==> src/rtl/syscall_pkg.sv <==
// syscall_unit shared types and constants.
// State enum, service codes, decimal power table and ASCII bytes.
package syscall_pkg;

  typedef enum logic [2:0] {
    ST_IDLE,
    ST_SIGN,
    ST_SCAN,
    ST_EMIT,
    ST_CHAR,
    ST_DONE,
    ST_HALT
  } state_e;

  localparam logic [31:0] SVC_PRINT_INT_DEF  = 32'd1;
  localparam logic [31:0] SVC_EXIT_DEF       = 32'd10;
  localparam logic [31:0] SVC_PRINT_CHAR_DEF = 32'd11;

  localparam logic [7:0] ASCII_ZERO  = 8'h30;
  localparam logic [7:0] ASCII_MINUS = 8'h2D;

  localparam logic [0:9][31:0] POW10 = {
    32'd1,
    32'd10,
    32'd100,
    32'd1_000,
    32'd10_000,
    32'd100_000,
    32'd1_000_000,
    32'd10_000_000,
    32'd100_000_000,
    32'd1_000_000_000
  };

  function automatic logic [31:0] pow10(input logic [3:0] i);
    if (i > 4'd9) return 32'd0;
    return POW10[i];
  endfunction

endpackage

==> src/rtl/dec_digit_gen.sv <==
// Decimal digit extraction by repeated subtraction of powers of ten.
// Drives the byte stream while the top FSM sits in EMIT.
module dec_digit_gen
  import syscall_pkg::*;
(
  input  logic        clk,
  input  logic        rst,
  input  logic        load_i,
  input  logic [31:0] mag_i,
  input  logic        scan_i,
  input  logic        emit_i,
  input  logic        out_ready_i,
  output logic        emit_now_o,
  output logic        last_o,
  output logic        out_valid_o,
  output logic [7:0]  out_data_o
);

  logic [31:0] mag_q, mag_d;
  logic [3:0]  idx_q, idx_d;
  logic [3:0]  digit_q, digit_d;
  logic        started_q, started_d;
  logic [31:0] pow;
  logic        ge;

  assign pow = pow10(idx_q);
  assign ge  = mag_q >= pow;

  // Leading zeros are skipped, except the units digit.
  assign emit_now_o = scan_i & ~ge &
    ((digit_q != 4'd0) | started_q | (idx_q == 4'd0));

  assign last_o      = idx_q == 4'd0;
  assign out_valid_o = emit_i;
  assign out_data_o  = emit_i ? (ASCII_ZERO + {4'b0, digit_q}) : 8'h00;

  always_comb begin
    mag_d     = mag_q;
    idx_d     = idx_q;
    digit_d   = digit_q;
    started_d = started_q;
    if (load_i) begin
      mag_d     = mag_i;
      idx_d     = 4'd9;
      digit_d   = 4'd0;
      started_d = 1'b0;
    end else if (scan_i) begin
      if (ge) begin
        mag_d   = mag_q - pow;
        digit_d = digit_q + 4'd1;
      end else if (!emit_now_o) begin
        idx_d   = idx_q - 4'd1;
        digit_d = 4'd0;
      end
    end else if (emit_i) begin
      started_d = 1'b1;
      if (out_ready_i && idx_q != 4'd0) begin
        idx_d   = idx_q - 4'd1;
        digit_d = 4'd0;
      end
    end
  end

  always_ff @(posedge clk) begin
    if (rst) begin
      mag_q     <= 32'd0;
      idx_q     <= 4'd0;
      digit_q   <= 4'd0;
      started_q <= 1'b0;
    end else begin
      mag_q     <= mag_d;
      idx_q     <= idx_d;
      digit_q   <= digit_d;
      started_q <= started_d;
    end
  end

endmodule

==> src/rtl/syscall_unit.sv <==
// MIPS syscall service: print_int, print_char and exit.
// Stalls the core and streams ASCII bytes over valid/ready.
module syscall_unit
  import syscall_pkg::*;
#(
  parameter logic [31:0] SVC_PRINT_INT  = SVC_PRINT_INT_DEF,
  parameter logic [31:0] SVC_EXIT       = SVC_EXIT_DEF,
  parameter logic [31:0] SVC_PRINT_CHAR = SVC_PRINT_CHAR_DEF
) (
  input  logic        clk,
  input  logic        rst,
  input  logic        syscall,
  input  logic [31:0] v0,
  input  logic [31:0] a0,
  output logic        stall,
  output logic        out_valid,
  output logic [7:0]  out_data,
  input  logic        out_ready,
  output logic        done,
  output logic        halted,
  output logic        unk_code
);

  state_e      state_q, state_d;
  logic [31:0] a0_q, a0_d;
  logic        unk_q, unk_d;

  logic        is_int, is_char, is_exit, known;
  logic        load;
  logic [31:0] mag_init;
  logic        in_scan, in_emit;
  logic        emit_now, last;
  logic        dg_valid;
  logic [7:0]  dg_data;

  assign is_int  = v0 == SVC_PRINT_INT;
  assign is_char = v0 == SVC_PRINT_CHAR;
  assign is_exit = v0 == SVC_EXIT;
  assign known   = is_int | is_char | is_exit;

  assign in_scan  = state_q == ST_SCAN;
  assign in_emit  = state_q == ST_EMIT;
  assign mag_init = a0_q[31] ? (32'd0 - a0_q) : a0_q;

  dec_digit_gen u_dg (
    .clk         (clk),
    .rst         (rst),
    .load_i      (load),
    .mag_i       (mag_init),
    .scan_i      (in_scan),
    .emit_i      (in_emit),
    .out_ready_i (out_ready),
    .emit_now_o  (emit_now),
    .last_o      (last),
    .out_valid_o (dg_valid),
    .out_data_o  (dg_data)
  );

  always_comb begin
    state_d = state_q;
    a0_d    = a0_q;
    unk_d   = 1'b0;
    load    = 1'b0;
    unique case (state_q)
      ST_IDLE: begin
        if (syscall) begin
          a0_d = a0;
          if (is_int)       state_d = ST_SIGN;
          else if (is_char) state_d = ST_CHAR;
          else if (is_exit) state_d = ST_HALT;
          else              unk_d   = 1'b1;
        end
      end
      ST_SIGN: begin
        if (!a0_q[31] || out_ready) begin
          load    = 1'b1;
          state_d = ST_SCAN;
        end
      end
      ST_SCAN: begin
        if (emit_now) state_d = ST_EMIT;
      end
      ST_EMIT: begin
        if (out_ready) state_d = last ? ST_DONE : ST_SCAN;
      end
      ST_CHAR: begin
        if (out_ready) state_d = ST_DONE;
      end
      ST_DONE: state_d = ST_IDLE;
      ST_HALT: state_d = ST_HALT;
      default: state_d = ST_IDLE;
    endcase
  end

  always_comb begin
    out_data = 8'h00;
    unique case (1'b1)
      state_q == ST_SIGN: out_data = a0_q[31] ? ASCII_MINUS : 8'h00;
      state_q == ST_CHAR: out_data = a0_q[7:0];
      in_emit:            out_data = dg_data;
      default:            out_data = 8'h00;
    endcase
  end

  assign out_valid = (state_q == ST_SIGN & a0_q[31]) |
                     dg_valid | (state_q == ST_CHAR);
  assign done      = state_q == ST_DONE;
  assign halted    = state_q == ST_HALT;
  assign unk_code  = unk_q;

  // Combinational IDLE term freezes the core in the acceptance cycle.
  assign stall = (syscall & (state_q == ST_IDLE) & known) |
                 (state_q == ST_SIGN) | in_scan | in_emit |
                 (state_q == ST_CHAR) | (state_q == ST_HALT);

  always_ff @(posedge clk) begin
    if (rst) begin
      state_q <= ST_IDLE;
      a0_q    <= 32'd0;
      unk_q   <= 1'b0;
    end else begin
      state_q <= state_d;
      a0_q    <= a0_d;
      unk_q   <= unk_d;
    end
  end

endmodule
==> config.mk <==
export PLATFORM = asap7
export DESIGN_NAME = syscall_unit
export DESIGN_NICKNAME = d
export VERILOG_FILES = /design/src/rtl/syscall_pkg.sv /design/src/rtl/dec_digit_gen.sv /design/src/rtl/syscall_unit.sv
export SDC_FILE = /design/constraint.sdc
export NUM_CORES = 1
export LEC_CHECK = 0
export BUFFER_PORTS_ARGS = -buffer_cell BUFx2_ASAP7_75t_R
export CORE_MARGIN = 1.2
export CORE_UTILIZATION = 40
export CORNER = BC
export DETAILED_ROUTE_END_ITERATION = 16
export GPL_TIMING_DRIVEN = 0
export PLACE_DENSITY = 0.66
export REMOVE_ABC_BUFFERS = 1
export SYNTH_ARGS = -nofsm -noshare
export SYNTH_HDL_FRONTEND = slang
export SYNTH_HIERARCHICAL = 1
export SYNTH_MINIMUM_KEEP_SIZE = 0
export SYNTH_SLANG_ARGS = --single-unit
==> constraint.sdc <==
# times in ps, capacitances in fF
create_clock -name clk -period 860 [get_ports clk]
set_input_delay 172 -clock clk [delete_from_list [all_inputs] [get_ports clk]]
set_output_delay 172 -clock clk [all_outputs]
set_load 2 [all_outputs]
==> run metrics, run 1 <==
Post-DP Area 124 µm²; # diodes 0; Arr. time, crit path 636 ps; ANT nets after route 0; LEAKAGE 0.0933 µW; largest net degree at the start of global routing 47; Hold Path Class register to register; detailed-route wire length 2.84 mm; Period minus WS final 593 ps; Max-slew headroom 10.4%; clock skew 3.75 ps; Hold Violations, Final 0; final RePlAce weighted congestion 0.583; CTS tree built; CTS buffer count 9; Clk Latency, worst-skew pair 49 ps; post-route cell area 127 µm²; H-tree depth 3; initial DRC count 245; Max-cap violations 0; multi-input combinational cell area 88.8 µm²; Die Y-Extent 19.9 µm; Filler Cells Inserted 1536; Setup TNS 0 ps; Avg Inst Size Synth 0.119 µm²; grt ovf 0; initial core utilization 40.7%; Area growth syn-to-layout 3.52%; hold_buf cts 0; Max FO, Critical Path 46; worst r2r src u_dg/idx_q[0]; endpoints failing setup 0; num ports 81; die area 395 µm²; VDD IR-drop max 0.998 mV; Yosys reg bits 77; Slew Limit Fails 0; 1st-pass router iterations 4; worst-margin pin slew 287 ps; synth warn 33; per-cell routed wire length 2.45 µm; Final #Nets 1100; CTS clk-pin slew, worst paths 19 ps; clock sinks 77; total number of vias 9656; Core Rows 64; CTS max path bufs 2; Cells after Synth 1030; Register Area 22.5 µm²; drt drc 0; layout cell share with drive strength beyond 1 42.6%; chip width 19.9 µm; crit path capture type register; status complete, no violations; post_cts resized 0; crit path launch u_dg/idx_q[0]; period utilization 68.9%; number of setup buffers added after CTS 0; DP HPWL 2.04 mm; post-synthesis instance area 122 µm²; routed wl M3 1.35 mm; crit start category register; gr usage total 8.57%; Routed M2 length 1.15 mm; Critical Path RT 903 ps; worst hold start u_dg/started_q; RSZ-0062 raised after global routing false; number of port buffers 80; clk root buf BUFx4; Via density 8.31; crit path kind register to register; FMAX 1.69 GHz; total core area 300 µm²; sequential area share after synthesis 18.4%; Netlist cell types 56; pwr dens 2520 nW/µm²; first-pass GRT wire length 4.39 mm; vias in the first global route 8406; M4 WL post-DR 288 µm
==> cell type report <==
type / instances / share of cell area (%)
Clock buffer: 13 / 1.62
Tie cell: 2 / 0.0691
Clock inverter: 2 / 0.173
Tap cell: 128 / 2.95
Multi-Input combinational cell: 793 / 70.2
Sequential cell: 77 / 17.7
Timing Repair Buffer: 81 / 4.86
Inverter: 66 / 2.36
==> cell usage after synthesis, drive strengths merged <==
cell type / instances / area, µm²
OR3: 46 / 4.05
AO32: 14 / 1.63
NOR2: 27 / 2.36
OA222: 3 / 0.525
OAI22: 5 / 0.729
NAND3: 3 / 0.481
AOI22: 1 / 0.146
MAJ: 4 / 0.525
AO31: 8 / 1.87
OA22: 4 / 0.583
INV: 66 / 2.99
TIELO: 1 / 0.0437
AO21: 105 / 9.20
OA221: 1 / 0.233
XOR2: 26 / 4.18
AOI21: 23 / 2.68
OA31: 5 / 1.09
OR5: 4 / 0.467
AND5: 10 / 1.69
DFFHQN: 77 / 22.5
OA21: 53 / 5.41
AND3: 52 / 4.55
NOR3: 2 / 0.321
AND2: 68 / 6.07
NAND2: 73 / 6.44
AO211: 4 / 0.933
OA211: 62 / 7.23
AND4: 25 / 2.60
FA: 2 / 0.408
AOI221: 4 / 0.816
OR4: 26 / 2.67
AO222: 8 / 1.40
AOI211: 7 / 1.22
XNOR2: 60 / 9.65
OAI21: 12 / 1.40
BUF: 93 / 7.96
OR2: 24 / 2.10
AO221: 14 / 2.06
AO22: 8 / 1.05
==> cells by family (layout without fill, tap and decap cells) <==
kind of cell / after synthesis / in the layout / synth area share (%)
buf+inv: 159 / 162 / 8.96
xor+xnor: 86 / 86 / 11.3
simple gates: 360 / 360 / 27.7
flops: 77 / 77 / 18.4
fa+ha+maj: 6 / 6 / 0.763
compound gates: 341 / 341 / 32.9
other cells: 1 / 2 / 0.0358
==> path summary, 6_finish.rpt <==
check | end | slack (ps) | cells past startpoint
worst min register to register | u_dg/started_q | 37 | 1
worst min-delay path | u_dg/started_q | 37 | 1
worst max-delay path | u_dg/mag_q[30] | 267 | 11
worst max register to register | u_dg/mag_q[30] | 267 | 11
==> where the power goes <==
group | switching, µW | total [µW] | internal, µW | leakage, µW
Sequential | 7.96 | 146 | 138 | 0.0125
Clock | 53.3 | 119 | 65.9 | 0.00201
Combinational | 20.9 | 53.4 | 32.4 | 0.0787
Total | 82.2 | 319 | 237 | 0.0933
==> layer usage <==
layer,part of all wire (%),track usage (%),up-vias
M1,-,-,3717
M2,40,21.4,5292
M3,48,16.7,600
M4,10,1.63,47
M5,2.0,1.75,0
M6,0,0,0
M7,0,0,-
==> flip-flops by register name, summed over array words and instances, names as in the netlist <==
| register | flops |
|---|---|
| unk_code | 1 |
| state_q | 3 |
| u_dg/digit_q | 4 |
| u_dg/mag_q | 32 |
| u_dg/started_q | 1 |
| u_dg/idx_q | 4 |
| a0_q | 32 |
==> worst max-delay path, cell delays in order (launching register included) <==
cell,delay (ps)
DFFHQNx1,134
INVx2,97
AND3x1,76
AO221x1,37
OAI22x1,13
OR2x2,22
OA211x2,26
OR4x2,44
NAND2x2,42
AND4x2,43
AND4x1,23
OR3x2,13
==> cell usage in the layout (no fill, tap or decap), drive strengths merged, types with 3 or more instances in the layout <==
cell,synthesis,final
AND2,68,68
AND3,52,52
AND4,25,25
AND5,10,10
AO21,105,105
AO211,4,4
AO22,8,8
AO221,14,14
AO222,8,8
AO31,8,8
AO32,14,14
AOI21,23,23
AOI211,7,7
AOI221,4,4
BUF,93,94
DFFHQN,77,77
INV,66,68
MAJ,4,4
NAND2,73,73
NAND3,3,3
NOR2,27,27
OA21,53,53
OA211,62,62
OA22,4,4
OA222,3,3
OA31,5,5
OAI21,12,12
OAI22,5,5
OR2,24,24
OR3,46,46
OR4,26,26
OR5,4,4
XNOR2,60,60
XOR2,26,26
==> stage by stage <==
stage          hold WS, ps  setup WS [ps]  power, µW  instances  util, %
5_1_grt               38.6            253        326       1162     42.1
4_1_cts               37.4            266        320       1162     42.1
2_1_floorplan         35.2            339        192        938        -
6_report              37.4            267        319       1162     42.1
3_5_place_dp          37.0            263        205       1147     41.4
3_3_place_gp          36.8            261        205       1146     41.2
No activity file was read; power rests on OpenSTA's default activity.
==> inputs of run 2 (changes only) <==
==> constraint.sdc (replaced) <==
# times in ps, capacitances in fF
create_clock -name clk -period 550 [get_ports clk]
set_input_delay 110 -clock clk [delete_from_list [all_inputs] [get_ports clk]]
set_output_delay 110 -clock clk [all_outputs]
set_load 2 [all_outputs]
==> run 2 against run 1 <==
  * Combinational power rose by 57%
  * Clock skew increased by 0.064 ps
  * Design area barely moved
  * Worst hold slack is essentially flat
  * Routed wire length shrank 0.32%
  * Sequential power up 57%
  * Non-clock buffer count unchanged
  * Fmax increased by 12%
  * Critical path depth did not move
  * Sequential share of layout area barely moved
  * Critical path type unchanged
==> run metrics, run 2 (synthesis results as in run 1) <==
status complete, no violations (unchanged); Hold Path Class register to register (unchanged); number of port buffers 80 (unchanged); Clk Latency, worst-skew pair 49 ps (about the same); commonest non-fill, non-tap cell in the layout AO21x1 (unchanged); Area growth syn-to-layout 3.54% (was 3.52%); Hold Path Depth 1 (unchanged); CTS tree built (unchanged); crit start category register (unchanged); crit path kind register to register (unchanged); Critical Path RT 592 ps (was 903 ps); largest net degree at the start of global routing 47 (unchanged); Setup WS post-layout 19.7 ps (was 267 ps); Top Metal Used M5 (unchanged); Period minus WS final 530 ps (was 593 ps); Core Rows 64 (unchanged); total number of vias 9618 (was 9656); Util after Layout 42.1% (about the same); drt drc 0 (unchanged); LEAKAGE 0.0934 µW (was 0.0933 µW); top flop regs a0_q: 32 flops, u_dg/mag_q: 32 flops (unchanged); Hold Violations, Final 0 (unchanged); Die Y-Extent 19.9 µm (unchanged); total core area 300 µm² (unchanged); Final #Nets 1100 (unchanged); period utilization 96.4% (was 68.9%); Hold EP u_dg/started_q (unchanged); worst-margin pin slew 232 ps (was 287 ps); layout cell share with drive strength beyond 1 42.7% (was 42.6%); DP HPWL 2.04 mm (unchanged); # diodes 0 (unchanged); crit path capture type register (unchanged); Routed M2 length 1.14 mm (was 1.15 mm); ANT nets after route 0 (unchanged); worst r2r src u_dg/idx_q[0] (unchanged); Register Area 22.5 µm² (about the same); final RePlAce weighted congestion 0.583 (unchanged); 1st-pass router iterations 4 (unchanged); Max FO, Critical Path 46 (unchanged); clock skew 3.81 ps (was 3.75 ps); M4 WL post-DR 286 µm (was 288 µm); grt ovf 0 (unchanged); detailed-route wire length 2.83 mm (was 2.84 mm); Arr. time, crit path 573 ps (was 636 ps); multi-input combinational cell area 88.8 µm² (unchanged); clock sinks 77 (unchanged); FMAX 1.89 GHz (was 1.69 GHz); Max-cap violations 0 (unchanged); first-pass GRT wire length 4.38 mm (was 4.39 mm); Slew Limit Fails 0 (unchanged); H-tree depth 3 (unchanged); CTS max path bufs 2 (unchanged); RSZ-0062 raised after global routing false (unchanged); initial core utilization 40.7% (unchanged); RR Endpoint u_dg/mag_q[30] (unchanged); initial DRC count 270 (was 245); pwr dens 3940 nW/µm² (was 2520 nW/µm²); routed wl M3 1.34 mm (was 1.35 mm); VDD IR-drop max 1.58 mV (was 0.998 mV); CTS buffer count 9 (unchanged); CTS clk-pin slew, worst paths 19 ps (about the same); crit path launch u_dg/idx_q[0] (unchanged); commonest cells after routing, fill and taps aside AO21x1, BUFx2, DFFHQNx1 (unchanged); gr usage total 8.57% (about the same); Max-slew headroom 27.5% (was 10.4%); path depth of the worst reg2reg path 11 (unchanged); reg2reg setup slack 20 ps (was 267 ps); Filler Cells Inserted 1538 (was 1536); worst hold start u_dg/started_q (unchanged); die area 395 µm² (unchanged); Setup TNS 0 ps (unchanged); Place WS -46.9 ps (was 263 ps); per-cell routed wire length 2.44 µm (was 2.45 µm); chip width 19.9 µm (unchanged); vias in the first global route 8411 (was 8406); endpoints failing setup 0 (unchanged); num ports 81 (unchanged); Via density 8.28 (was 8.31); clk root buf BUFx4 (unchanged)
[run 2: cell types whose count changed in the layout (fill, tap and decap cells not counted)]
cell,change
DFFHQNx1,-2
DFFHQNx2,+2
[run 2: final cells by class]
| type | instances | share of cell area [%] |
|---|---|---|
| multi-input cells | 793 | 70.2 |
| flip-flops and latches | 77 | 17.8 |
| repair buffers | 81 | 4.86 |
| well taps | 128 | 2.95 |
| inverters | 66 | 2.36 |
| clock buffers | 13 | 1.62 |
| clock inverters | 2 | 0.173 |
| tie cells | 2 | 0.0691 |
[run 2: repair_timing]
action | in CTS | in global routing
hold buffers | 0 | 0
gates resized for setup | 1 | 1
setup buffers | 0 | 0
setup endpoints to repair | 37 | 11
[run 2: worst max path at each step]
stage / endpoint / slack, ps / cells past startpoint
2_1_floorplan: u_dg/mag_q[30] / 29 / 14
3_3_place_gp: u_dg/mag_q[30] / -49 / 14
3_5_place_dp: u_dg/mag_q[30] / -47 / 14
4_1_cts: u_dg/mag_q[30] / 8 / 11
5_1_grt: u_dg/mag_q[30] / 13 / 11
6_report: u_dg/mag_q[30] / 20 / 11
[run 2: worst max-delay path, stage by stage, from the launching register on]
cell	delay, ps
DFFHQNx2	96
INVx2	73
AND3x1	74
AO221x1	37
OAI22x1	13
OR2x2	22
OA211x2	26
OR4x2	44
NAND2x2	42
AND4x2	43
AND4x1	23
OR3x2	13
[run 2: power breakdown]
group	internal, µW	total [µW]	leakage, µW	switching [µW]
Sequential	216	229	0.0126	12.5
Clock	103	186	0.00201	82.9
Combinational	50.7	83.6	0.0787	32.8
[run 2: routing by layer]
| layer | global-route usage (%) | up-vias |
|---|---|---|
| M2 | 21.4 | 5263 |
| M5 | 1.75 | 0 |
| M7 | 0 | - |
| M4 | 1.63 | 49 |
| M6 | 0 | 0 |
| M3 | 16.7 | 589 |
| M1 | - | 3717 |
[run 2: per-stage QoR]
step / cells / total power, µW / area (µm²) / hold slack (ps)
2_1_floorplan: 938 / 299 / 114 / 35.2
3_3_place_gp: 1146 / 321 / 124 / 36.8
3_5_place_dp: 1147 / 320 / 124 / 37.0
4_1_cts: 1162 / 500 / 127 / 37.4
5_1_grt: 1162 / 510 / 127 / 38.6
6_report: 1162 / 498 / 127 / 37.4
==> inputs of run 3 (changes only) <==
--- a/config.mk
+++ b/config.mk
@@ -15,6 +15,4 @@
 export REMOVE_ABC_BUFFERS = 1
 export SYNTH_ARGS = -nofsm -noshare
 export SYNTH_HDL_FRONTEND = slang
-export SYNTH_HIERARCHICAL = 1
-export SYNTH_MINIMUM_KEEP_SIZE = 0
 export SYNTH_SLANG_ARGS = --single-unit
==> run 3 against run 2 <==
  * Setup slack worse by 10 ps
  * Total power shrank 13%
  * Final cell count down 0.17%
  * Combinational power is 19% lower
  * Sequential power about the same
  * Sequential share of layout area increased by 0.13 points
  * Largest power group unchanged
  * Clock-buffer cell count decreased by 3
  * Die area decreased by 0.76%
==> run metrics, run 3 <==
Area growth syn-to-layout 3.83% (was 3.54%); endpoints failing setup 0 (unchanged); detailed-route wire length 2.95 mm (was 2.83 mm); CP peak stage delay 90 ps (was 96 ps); Netlist cell types 49 (was 56); Yosys reg bits 77 (unchanged); H-tree depth 3 (unchanged); Max-slew headroom 13.8% (was 27.5%); Slowest cell on crit path DFFHQNx2 (unchanged); post-route cell area 126 µm² (was 127 µm²); VDD IR-drop max 1.37 mV (was 1.58 mV); FMAX 1.85 GHz (was 1.89 GHz); num ports 81 (unchanged); initial DRC count 343 (was 270); Max-cap violations 0 (unchanged); Final #Nets 1099 (was 1100); 1st-pass router iterations 4 (unchanged); crit path launch u_dg.idx_q[0] (was u_dg/idx_q[0]); pwr dens 3440 nW/µm² (was 3940 nW/µm²); # diodes 0 (unchanged); largest net degree at the start of global routing 64 (was 47); total core area 295 µm² (was 300 µm²); Via density 8.54 (was 8.28); Post-DP Area 124 µm² (about the same); Avg Inst Size Synth 0.118 µm² (was 0.119 µm²); synth warn 1 (was 33); Post-synth ARST share 0% (unchanged); LEAKAGE 0.0926 µW (was 0.0934 µW); crit path capture type register (unchanged); Max FO, Critical Path 38 (was 46); per-cell routed wire length 2.54 µm (was 2.44 µm); status complete, no violations (unchanged); Util after Layout 42.7% (was 42.1%); top flop regs a0_q: 32 flops, u_dg.mag_q: 32 flops (was a0_q: 32 flops, u_dg/mag_q: 32 flops); first-pass GRT wire length 4.47 mm (was 4.38 mm); total number of vias 9905 (was 9618); share of the synthesized area in the top cell type 18.5% (was 18.4%); period utilization 98.3% (was 96.4%); CTS max path bufs 2 (unchanged); Pwr Total 432 µW (was 498 µW); worst hold start u_dg.started_q (was u_dg/started_q); DP HPWL 2.02 mm (was 2.04 mm); crit-path most repeated cell OA211x2; Setup TNS 0 ps (unchanged); Hold Slack 37.1 ps (was 37.4 ps); Hold Violations, Final 0 (unchanged); Core Rows 63 (was 64); layout cell share with drive strength beyond 1 42.1% (was 42.7%); grt ovf 0 (unchanged); commonest cells after routing, fill and taps aside AO21x1, BUFx2, OA21x2 (was AO21x1, BUFx2, DFFHQNx1); Clk Latency, worst-skew pair 50 ps (was 49 ps); worst path cell trace INVx3 > AND3x2 > OA21x2 > OR4x1 > NOR2x1 > OA211x2 > OA211x2 > OA211x2 > OR2x2 > OA211x2 > AOI211x1 (was INVx2 > AND3x1 > AO221x1 > OAI22x1 > OR2x2 > OA211x2 > OR4x2 > NAND2x2 > AND4x2 > AND4x1 > OR3x2); CTS tree built (unchanged); crit start category register (unchanged); most instantiated library cell after synthesis AO21x1 (unchanged); Slew Limit Fails 0 (unchanged); gr usage total 8.84% (was 8.57%); top cells by count, synth AO21x1, DFFHQNx1, OA21x2, OA211x2, BUFx2 (was AO21x1, DFFHQNx1, NAND2x1, BUFx2, AND2x2); chip width 19.8 µm (was 19.9 µm); CTS buffer count 9 (unchanged); Period minus WS final 541 ps (was 530 ps); CTS clk-pin slew, worst paths 21 ps (was 19 ps); initial core utilization 41.1% (was 40.7%); sequential area share after synthesis 18.5% (was 18.4%); vias in the first global route 8586 (was 8411); die area 392 µm² (was 395 µm²); Die Y-Extent 19.8 µm (was 19.9 µm); post-synthesis instance area 121 µm² (was 122 µm²); ANT nets after route 0 (unchanged); clock skew 4.16 ps (was 3.81 ps); RSZ-0062 raised after global routing false (unchanged); top cells by area, synth DFFHQNx1, OA211x2, XNOR2x2 (was DFFHQNx1, XNOR2x2, AO21x1); crit path kind register to register (unchanged); commonest non-fill, non-tap cell in the layout AO21x1 (unchanged); clock sinks 77 (unchanged); number of port buffers 80 (unchanged); Hold Path Class register to register (unchanged); worst-margin pin slew 276 ps (was 232 ps); drt drc 0 (unchanged); most common flop cell mapped by yosys DFFHQNx1 (unchanged); clk root buf BUFx4 (unchanged); number of setup buffers added after CTS 0 (unchanged); Crit path buffers/inverters 1 (unchanged); delay-heaviest family, CP compound AO/OA/AOI/OAI gates (was simple AND/OR/NAND/NOR gates); Arr. time, crit path 577 ps (was 573 ps); Critical Path RT 587 ps (was 592 ps); worst r2r src u_dg.idx_q[0] (was u_dg/idx_q[0]); hold_buf cts 0 (unchanged); biggest area consumer among synthesized cells DFFHQNx1 (unchanged); final RePlAce weighted congestion 0.574 (was 0.583); Cells after Synth 1029 (was 1030)
-- run 3: changes by cell type after synthesis, sizes merged, moves of 7 or more --
cell   change
AND2      -17
AO222      -7
INV        -9
AO21      -15
OR4        -8
OR3       +16
OA211     +10
XOR2      -10
XNOR2      -9
OAI21     +13
OA21      +24
-- run 3: layer usage --
metal | global-route usage, % | wire [µm]
M7 | 0 | 0
M6 | 0 | 1
M5 | 2.16 | 97
M4 | 2.07 | 328
M3 | 16.9 | 1360
M2 | 21.8 | 1160
-- run 3: layout make-up --
type                    count  area, µm²
well taps                 126       3.67
inverters                  57       2.57
clock buffers              10       1.04
repair buffers             85       7.09
clock inverters             5      0.437
flip-flops and latches     77       22.5
multi-input cells         800       88.5
fillers                  1505        169
-- run 3: kinds of logic after synthesis --
kind of cell	synth area share, %
adders and majority gates	0.602
DFF	18.5
and+or+nand+nor	28.6
buffers and inverters	8.62
AOI/OAI and AO/OA	34.8
xor gates and xnor gates	8.87
-- run 3: what timing repair did --
| item | CTS | global route |
|---|---|---|
| endpoints found under the setup margin | 40 | 13 |
| gates resized for setup | 6 | 3 |
| gates cloned | 1 | 0 |
-- run 3: worst paths after layout --
path / end / slack (ps) / cells after the start
worst max-delay path: u_dg.mag_q[14] / 9 / 11
worst min-delay path: u_dg.started_q / 37 / 1
worst min register to register: u_dg.started_q / 37 / 1
worst max register to register: u_dg.mag_q[14] / 9 / 11
-- run 3: metrics by stage --
stage | setup slack (ps) | instances
3_5_place_dp | -82.9 | 1142
2_1_floorplan | -56.4 | 933
3_3_place_gp | -199 | 1139
4_1_cts | 9.37 | 1158
6_report | 9.32 | 1160
5_1_grt | 0.289 | 1160
-- run 3: report_power, final --
part	leakage (µW)	internal (µW)	switching (µW)
logic	0.0788	41.6	26.1
clock network	0.00110	49.7	85.5
registers	0.0127	216	13.6
total	0.0926	307	125
